$ cat src/rtl/spi_cmd_pkg.sv
// Shared opcodes and FSM state encoding for the SPI command sequencer.
// SPI_CMD_CSUM_EN adds the trailing checksum state.
package spi_cmd_pkg;

    localparam logic [7:0] OPC_WR_W    = 8'h01;
    localparam logic [7:0] OPC_WR_A    = 8'h02;
    localparam logic [7:0] OPC_START   = 8'h10;
    localparam logic [7:0] OPC_CLR_ERR = 8'h20;

    typedef enum logic [2:0] {
        ST_IDLE    = 3'd0,
        ST_ADDR_HI = 3'd1,
        ST_ADDR_LO = 3'd2,
        ST_LEN     = 3'd3,
        ST_DATA    = 3'd4,
`ifdef SPI_CMD_CSUM_EN
        ST_CSUM    = 3'd5,
`endif
        ST_DRAIN   = 3'd6
    } state_t;

endpackage

$ cat src/rtl/spi_cmd_ctrl.sv
// Frames the SPI byte stream into buffer writes and compute-start pulses.
// Define SPI_CMD_CSUM_EN to require an XOR checksum byte after write payloads.
module spi_cmd_ctrl
    import spi_cmd_pkg::*;
#(
    parameter int ADDR_WIDTH = 16,
    parameter int DATA_WIDTH = 8
) (
    input  logic                  clk,
    input  logic                  rst,
    input  logic                  cs_n,
    input  logic [DATA_WIDTH-1:0] rx_data,
    input  logic                  rx_valid,
    input  logic                  core_busy,
    output logic                  buf_we,
    output logic                  buf_sel,
    output logic [ADDR_WIDTH-1:0] buf_addr,
    output logic [DATA_WIDTH-1:0] buf_wdata,
    output logic                  start,
    output logic                  err
);

    localparam logic [DATA_WIDTH-1:0] L_WR_W    = DATA_WIDTH'(OPC_WR_W);
    localparam logic [DATA_WIDTH-1:0] L_WR_A    = DATA_WIDTH'(OPC_WR_A);
    localparam logic [DATA_WIDTH-1:0] L_START   = DATA_WIDTH'(OPC_START);
    localparam logic [DATA_WIDTH-1:0] L_CLR_ERR = DATA_WIDTH'(OPC_CLR_ERR);

    state_t                  r_state;
    logic                    r_wait_cs;
    logic                    r_drop;
    logic                    r_sel;
    logic [DATA_WIDTH-1:0]   r_ahi;
    logic [ADDR_WIDTH-1:0]   r_ptr;
    logic [DATA_WIDTH-1:0]   r_cnt;
    logic                    r_we;
    logic [ADDR_WIDTH-1:0]   r_addr;
    logic [DATA_WIDTH-1:0]   r_wdata;
    logic                    r_start;
    logic                    r_err;
`ifdef SPI_CMD_CSUM_EN
    logic [DATA_WIDTH-1:0]   r_csum;
`endif

    logic                    w_byte;
    logic                    w_err_set;
    logic                    w_err_clr;
    logic [2*DATA_WIDTH-1:0] w_addr_full;

    // After reset the stream is ignored until the host closes the frame.
    assign w_byte      = rx_valid & ~cs_n & ~r_wait_cs;
    assign w_addr_full = {r_ahi, rx_data};

    always_comb begin
        w_err_set = 1'b0;
        w_err_clr = 1'b0;
        if (w_byte) begin
            unique case (r_state)
                ST_IDLE: begin
                    case (rx_data)
                        L_WR_W, L_WR_A: w_err_set = core_busy;
                        L_START:        w_err_set = core_busy;
                        L_CLR_ERR:      w_err_clr = 1'b1;
                        default:        w_err_set = 1'b1;
                    endcase
                end
`ifdef SPI_CMD_CSUM_EN
                ST_CSUM: w_err_set = ((r_csum ^ rx_data) != '0);
`endif
                default: ;
            endcase
        end
    end

    always_ff @(posedge clk) begin
        if (rst) begin
            r_state   <= ST_IDLE;
            r_wait_cs <= 1'b1;
            r_drop    <= 1'b0;
            r_sel     <= 1'b0;
            r_ahi     <= '0;
            r_ptr     <= '0;
            r_cnt     <= '0;
            r_we      <= 1'b0;
            r_addr    <= '0;
            r_wdata   <= '0;
            r_start   <= 1'b0;
            r_err     <= 1'b0;
`ifdef SPI_CMD_CSUM_EN
            r_csum    <= '0;
`endif
        end else begin
            r_we    <= 1'b0;
            r_start <= 1'b0;
            r_err   <= w_err_set | (r_err & ~w_err_clr);
            if (cs_n) begin
                r_state   <= ST_IDLE;
                r_wait_cs <= 1'b0;
            end else if (w_byte) begin
`ifdef SPI_CMD_CSUM_EN
                r_csum <= (r_state == ST_IDLE) ? rx_data
                                               : (r_csum ^ rx_data);
`endif
                unique case (r_state)
                    ST_IDLE: begin
                        case (rx_data)
                            L_WR_W, L_WR_A: begin
                                r_sel   <= (rx_data == L_WR_A);
                                r_drop  <= core_busy;
                                r_state <= ST_ADDR_HI;
                            end
                            L_START: begin
                                r_start <= ~core_busy;
                                r_state <= ST_DRAIN;
                            end
                            default: r_state <= ST_DRAIN;
                        endcase
                    end
                    ST_ADDR_HI: begin
                        r_ahi   <= rx_data;
                        r_state <= ST_ADDR_LO;
                    end
                    ST_ADDR_LO: begin
                        r_ptr   <= ADDR_WIDTH'(w_addr_full);
                        r_state <= ST_LEN;
                    end
                    ST_LEN: begin
                        r_cnt   <= rx_data;
                        r_state <= ST_DATA;
                    end
                    ST_DATA: begin
                        if (!r_drop) begin
                            r_we    <= 1'b1;
                            r_addr  <= r_ptr;
                            r_wdata <= rx_data;
                        end
                        r_ptr <= r_ptr + ADDR_WIDTH'(1);
                        r_cnt <= r_cnt - DATA_WIDTH'(1);
                        if (r_cnt == '0) begin
`ifdef SPI_CMD_CSUM_EN
                            r_state <= ST_CSUM;
`else
                            r_state <= ST_DRAIN;
`endif
                        end
                    end
`ifdef SPI_CMD_CSUM_EN
                    ST_CSUM: r_state <= ST_DRAIN;
`endif
                    ST_DRAIN: ;
                endcase
            end
        end
    end

    assign buf_we    = r_we;
    assign buf_sel   = r_sel;
    assign buf_addr  = r_addr;
    assign buf_wdata = r_wdata;
    assign start     = r_start;
    assign err       = r_err;

endmodule
$ cat config.mk
export PLATFORM = ihp-sg13g2
export DESIGN_NAME = spi_cmd_ctrl
export DESIGN_NICKNAME = d
export VERILOG_FILES = /design/src/rtl/spi_cmd_pkg.sv /design/src/rtl/spi_cmd_ctrl.sv
export SDC_FILE = /design/constraint.sdc
export NUM_CORES = 1
export LEC_CHECK = 0
export ABC_AREA = 1
export ABC_CLOCK_PERIOD_IN_PS = 1400
export BUFFER_PORTS_ARGS = -buffer_cell sg13g2_buf_4
export CELL_PAD_IN_SITES_DETAIL_PLACEMENT = 1
export CELL_PAD_IN_SITES_GLOBAL_PLACEMENT = 2
export CORE_MARGIN = 20
export CORE_UTILIZATION = 34
export DETAILED_ROUTE_END_ITERATION = 8
export GPL_ROUTABILITY_DRIVEN = 0
export PLACE_DENSITY = 0.8
export SLEW_MARGIN = 20
export SYNTH_ARGS = -nofsm -noshare
export SYNTH_HDL_FRONTEND = slang
export SYNTH_SLANG_ARGS = --single-unit
$ cat constraint.sdc
create_clock -name clk -period 1.4 [get_ports clk]
set_input_delay 0.28 -clock clk [delete_from_list [all_inputs] [get_ports clk]]
set_output_delay 0.28 -clock clk [all_outputs]
set_load 0.02 [all_outputs]
==> results.yml, run 1 <==
drt:
  via_count: 3048
  vias_per_cell: 5.28
  drt_iter0_markers: 116
  ant_nets: 0
  first_pass_iters: 4
  drc_errors: 0
  routed_wl_um: 13000
  detail_route.wl_per_cell_um: 22.5
synth:
  synth.area.top_cells: "dfrbpq_1, a21oi_1, o21ai_1"
  ys_seq_area_share_pct: 52.5
  yosys.area.top_type: "dfrbpq_1"
  yosysWarnings: 1
  syn_area_sq_um: 6070
  synth_cell_types: 27
  synth_seq_cells: 65
  synthCells: 402
  yosysMostFrequentCell: "a21oi_1"
  synth_top_area_share_pct: 52.5
  synth.top_cells.by_count: "a21oi_1, dfrbpq_1, o21ai_1"
  avgSynthCellArea_sq_um: 15.1
  dominantRegCellSynth: "dfrbpq_1"
grt:
  antenna_found_initial: 0
  grt_max_degree: 17
  metal2_usage_pct: 15.7
  track_usage_pct: 6.12
  grt_pass1_vias: 3354
  gr-max-usage-layer: "Metal2"
  grt_pass1_wl_um: 21200
  grt.metal3_usage_pct: 9.43
  gr-total-overflow: 0
  grt_use_metal4_pct: 0.0895
finish:
  syn_to_final_growth_pct: 29.7
  nNetsFinal: 577
  layoutNonFillerInstCount: 577
  finish.utilization_pct: 45.9
  diodes: 0
  drive_above_1_share_pct: 14.9
cts:
  clk_latency_ns: 0.33
  clock_sinks: 65
  path_clk_slew_ns: 0.03
  h-tree-depth: 4
  cts_buffers: 17
  clockRootBuffer: "buf_4"
  cts_tree: "built"
  holdBufCountCts: 0
  clock_path_buffers: 2
critical_path:
  critPathLaunchType: "flip-flop"
  cp.depth: 11
  path_cells: "inv_2, nor3_2, nand4_1, nor3_2, nand4_1, buf_2, nor3_2, nand3_1, nand3_1, nand2_1, a21oi_2"
  crit_type: "flip-flop to flip-flop"
  timing.rr.start: "r_ptr[2]$_SDFFE_PP0P_"
  crit_path_end_kind: "flip-flop"
  cpMaxStageDelayCell: "dfrbpq_1"
  r2r_cells: 11
  critPathTopFamily: "simple AND/OR/NAND/NOR gates"
  cp-startpoint: "r_ptr[2]$_SDFFE_PP0P_"
  worstPathMaxFanout: 4
  worstPathArrival_ns: 1.62
  cp_num_buf_inv: 2
  critPathMaxStageDelay_ns: 0.19
  crit_top_cell: "nor3_2"
  worstPathRequired_ns: 1.60
place:
  port_buffers: 40
  dp_hpwl_um: 10000
  place_inst: 536
  pre_cts_slack_ns: -0.0485
sta:
  post-route-min-period_ns: 1.42
  max_slew_margin_pct: 91.7
  hold_viol_final: 0
  hold_slack_ns: 0.0952
  setup_viol: 2
  slew_viol_final: 0
  drv_fanout: 1
  setup_ws_ns: -0.0170
  fmax_mhz: 706
  min_period_over_period_pct: 101
  rsz0062_at_grt: "true"
  clock-skew-final_ns: 0.00896
  worst_slew_pin_slew_ns: 0.209
floorplanning:
  taps: 0
  die_area_sq_um: 30100
  rows: 34
  io_pins: 41
  start_util_pct: 35.4
  die_w_um: 174
  core_area_sq_um: 17100
  die_y_um: 174
pwr:
  pwr_density_cell_nw_per_um2: 526
  total_power_mw: 4.14
  peakVddDrop_v: 0.0303
  leakage_nw: 558
job:
  maxCapViolCount: 0
min_path:
  hold-path-cell-count: 2
  hold_path_class: "input port to flip-flop"
  hp-start: "core_busy"
outcome:
  violations: "max-fanout violations, negative setup slack"
  status: "complete, but fails checks"
state kept, by name, indices dropped and copies added (netlist names):
register	count
r_ptr	16
buf_addr	16
r_state	3
start	1
err	1
buf_we	1
r_drop	1
r_wait_cs	1
buf_sel	1
r_ahi	8
r_cnt	8
buf_wdata	8
cell type report:
cell class,count,area [sq um]
timing repair buffer,99,1080
sequential,65,3190
clock buffer,17,392
fill,1258,9280
inverter,65,357
clock inverter,15,81.6
multi-input combinational,251,2300
tie,65,472
through the flow:
step                      TNS [ns]  cell area, sq um
after floorplan            -0.0972              6540
after global placement           0              7290
after detailed placement   -0.0815              7290
after CTS                   -0.131              7800
after global routing        -0.410              7870
final                      -0.0198              7870
metal layers:
metal,up-vias,wire length [um]
Metal1,1662,-
Metal2,1344,7240
Metal3,42,5450
Metal4,0,289
Metal5,-,0
where the power goes:
part | internal [mW] | switching (mW) | total (mW)
registers | 2.52 | 0.00368 | 2.53
logic | 0.0461 | 0.101 | 0.147
clock network | 0.892 | 0.575 | 1.47
cell usage in the layout (no fill, tap or decap), drive strengths merged:
| cell type | n |
|---|---|
| nand4 | 3 |
| a22oi | 2 |
| nor2b | 6 |
| nand3b | 1 |
| a21o | 3 |
| nand3 | 9 |
| nand2b | 3 |
| buf | 116 |
| inv | 80 |
| nor3 | 13 |
| xnor2 | 5 |
| nor2 | 29 |
| a21oi | 71 |
| dfrbpq | 65 |
| nand2 | 33 |
| o21ai | 65 |
| a221oi | 4 |
| nor4 | 3 |
| tiehi | 65 |
| xor2 | 1 |
final timing paths:
path,end,slack (ns)
max reg2reg,r_ptr[15]$_SDFFE_PP0P_,-0.02
min reg2reg,buf_addr[1]$_SDFFE_PP0P_,0.29
max,r_ptr[15]$_SDFFE_PP0P_,-0.02
min,start$_SDFF_PP0_,0.1
timing repair:
action | 4_1_cts | 5_1_grt
gates resized for setup | 1 | 7
setup endpoints to repair | 3 | 35
pin swaps | 4 | 3
setup buffers | 5 | 4
cells by family after synthesis:
logic type,share of synthesized area [%]
other,0.120
DFF,52.5
and+or+nand+nor,13.8
buffers and inverters,9.87
xor gates and xnor gates,1.43
AOI/OAI and AO/OA,22.4
No activity file was read; power rests on OpenSTA's default activity.
==> run 2, diff against run 1 <==
--- a/config.mk
+++ b/config.mk
@@ -10,11 +10,12 @@
 export BUFFER_PORTS_ARGS = -buffer_cell sg13g2_buf_4
 export CELL_PAD_IN_SITES_DETAIL_PLACEMENT = 1
 export CELL_PAD_IN_SITES_GLOBAL_PLACEMENT = 2
-export CORE_MARGIN = 20
+export CORE_MARGIN = 22
 export CORE_UTILIZATION = 34
 export DETAILED_ROUTE_END_ITERATION = 8
 export GPL_ROUTABILITY_DRIVEN = 0
 export PLACE_DENSITY = 0.8
+export SKIP_CTS_REPAIR_TIMING = 1
 export SLEW_MARGIN = 20
 export SYNTH_ARGS = -nofsm -noshare
 export SYNTH_HDL_FRONTEND = slang
==> results.yml, run 2 (synthesis gave the netlist of run 1 again) <==
critical_path:
  cp.depth: 12
  path_cells: "nand2_2, nor3_2, nand4_1, nor3_2, nand4_1, buf_2, nor3_2, nand2_1, nand2_1, nand3_1, nand2_1, a21oi_2"
  worstPathRequired_ns: 1.61
  worstPathArrival_ns: 1.64
  critPathLaunchType: "flip-flop"
  r2r_cells: 12
  reg2reg_to: "r_ptr[15]$_SDFFE_PP0P_"
  crit_path_end_kind: "flip-flop"
  reg2reg_slack_ns: -0.02
  worstPathMaxFanout: 4
  worstSetupEndpoint: "r_ptr[15]$_SDFFE_PP0P_"
  cp_num_buf_inv: 1
  crit_type: "flip-flop to flip-flop"
  cp-startpoint: "r_ptr[1]$_SDFFE_PP0P_"
  critPathTopFamily: "simple AND/OR/NAND/NOR gates"
  critPathMaxStageDelay_ns: 0.20
  cpMaxStageDelayCell: "dfrbpq_2"
  timing.rr.start: "r_ptr[1]$_SDFFE_PP0P_"
pwr:
  peakVddDrop_v: 0.00446
  p_seq_share_pct: 61.0
  p_int_mw: 3.46
  switchingPower_uw: 680
  pwr_density_cell_nw_per_um2: 530
  combPwrFrac_pct: 3.6
  clkPwrFrac_pct: 35.4
  sw_frac_of_total_pct: 16.4
  leakage_nw: 597
  total_power_mw: 4.14
drt:
  via_count: 3082
  routed_wl_um: 13000
  ant_nets: 0
  first_pass_iters: 4
  detail_route.wl_per_cell_um: 22.6
  wl_metal4_um: 200
  metal2_length_um: 7260
  drt_iter0_markers: 94
  wl_metal3_um: 5580
  vias_per_cell: 5.34
  drc_errors: 0
outcome:
  violations: "max-fanout violations, negative setup slack"
  status: "complete, but fails checks"
sta:
  post-route-min-period_ns: 1.42
  fmax_mhz: 702
  worst_slew_pin_slew_ns: 0.232
  slew_viol_final: 0
  hold_viol_final: 0
  min_period_over_period_pct: 102
  setup_viol: 1
  clock-skew-final_ns: 0.00629
  setup_ws_ns: -0.0239
  rsz0062_at_grt: "true"
  max_slew_margin_pct: 90.8
  drv_fanout: 1
floorplanning:
  start_util_pct: 34.4
  die_y_um: 178
  rows: 35
  die_w_um: 178
  taps: 0
  core_area_sq_um: 17700
  die_area_sq_um: 31500
  io_pins: 41
min_path:
  hold_path_class: "input port to flip-flop"
grt:
  gr-total-overflow: 0
  metal2_usage_pct: 15.0
  grt.metal3_usage_pct: 9.17
  grt_pass1_vias: 3226
  grt_use_metal4_pct: 0
  antenna_found_initial: 0
  track_usage_pct: 5.86
  gr-max-usage-layer: "Metal2"
  grt_pass1_wl_um: 20700
  grt_max_degree: 17
finish:
  syn_to_final_growth_pct: 28.8
  diodes: 0
  mostFrequentLayoutCells: "inv_1, a21oi_1, o21ai_1, tiehi, dfrbpq_1"
  final_common_cell: "inv_1"
  drive_above_1_share_pct: 13.5
  nNetsFinal: 577
  layoutNonFillerInstCount: 577
cts:
  clock_path_buffers: 2
  cts_buffers: 17
  h-tree-depth: 4
  clockRootBuffer: "buf_4"
  path_clk_slew_ns: 0.03
  clk_latency_ns: 0.34
  cts_tree: "built"
  clock_sinks: 65
place:
  port_buffers: 40
  place_inst: 540
  dp_hpwl_um: 10200
job:
  maxCapViolCount: 0
[run 2: power groups by stage]
stage          clock network, mW  registers, mW  logic [mW]
2_1_floorplan                  0           2.55      0.0855
3_5_place_dp                   0           2.55       0.147
6_report                    1.47           2.53       0.150
4_1_cts                     1.51           2.52       0.147
3_3_place_gp                   0           2.55       0.144
5_1_grt                     1.59           2.52       0.171
[run 2: layout make-up]
| type | count | area, sq um |
|---|---|---|
| Clock buffer | 17 | 392 |
| Clock inverter | 15 | 81.6 |
| Fill cell | 1279 | 9840 |
| Inverter | 65 | 356 |
| Multi-Input combinational cell | 251 | 2300 |
| Sequential cell | 65 | 3190 |
| Tie cell | 65 | 472 |
| Timing Repair Buffer | 99 | 1030 |
[run 2: worst reg2reg max path, delay by kind of cell, from the launching register on]
kind	cells	stage delay (ns)
and+or+nand+nor	10	0.96
DFF	1	0.20
buffers and inverters	1	0.12
AOI/OAI and AO/OA	1	0.05
[run 2: per-layer routing]
metal	up-vias	share of wire, %
Metal1	1664	-
Metal2	1386	56
Metal3	32	43
Metal4	0	1.5
Metal5	-	0
[run 2: worst min-delay path by stage]
stage / cells after the start / to / startpoint / slack [ns]
after detailed placement: 2 / buf_addr[3]$_SDFFE_PP0P_ / buf_addr[3]$_SDFFE_PP0P_ / 0.28
final: 2 / start$_SDFF_PP0_ / core_busy / 0.09
after CTS: 2 / start$_SDFF_PP0_ / core_busy / 0.08
after global routing: 2 / start$_SDFF_PP0_ / core_busy / 0.07
after floorplan: 2 / r_ahi[0]$_SDFFE_PP0P_ / r_ahi[0]$_SDFFE_PP0P_ / 0.27
after global placement: 2 / buf_addr[0]$_SDFFE_PP0P_ / buf_addr[0]$_SDFFE_PP0P_ / 0.28
[run 2: stage by stage]
step	hold WS (ns)	utilization [%]	area (sq um)	setup slack, ns	TNS (ns)
finish	0.0948	44.3	7820	-0.0239	-0.0239
floorplan	0.269	-	6540	-0.0486	-0.0972
global route	0.0710	44.3	7820	-0.190	-0.603
global placement	0.278	41.3	7280	-0.000449	-0.000449
detailed placement	0.281	41.3	7280	-0.0918	-0.175
CTS	0.0837	43.9	7760	-0.0894	-0.176
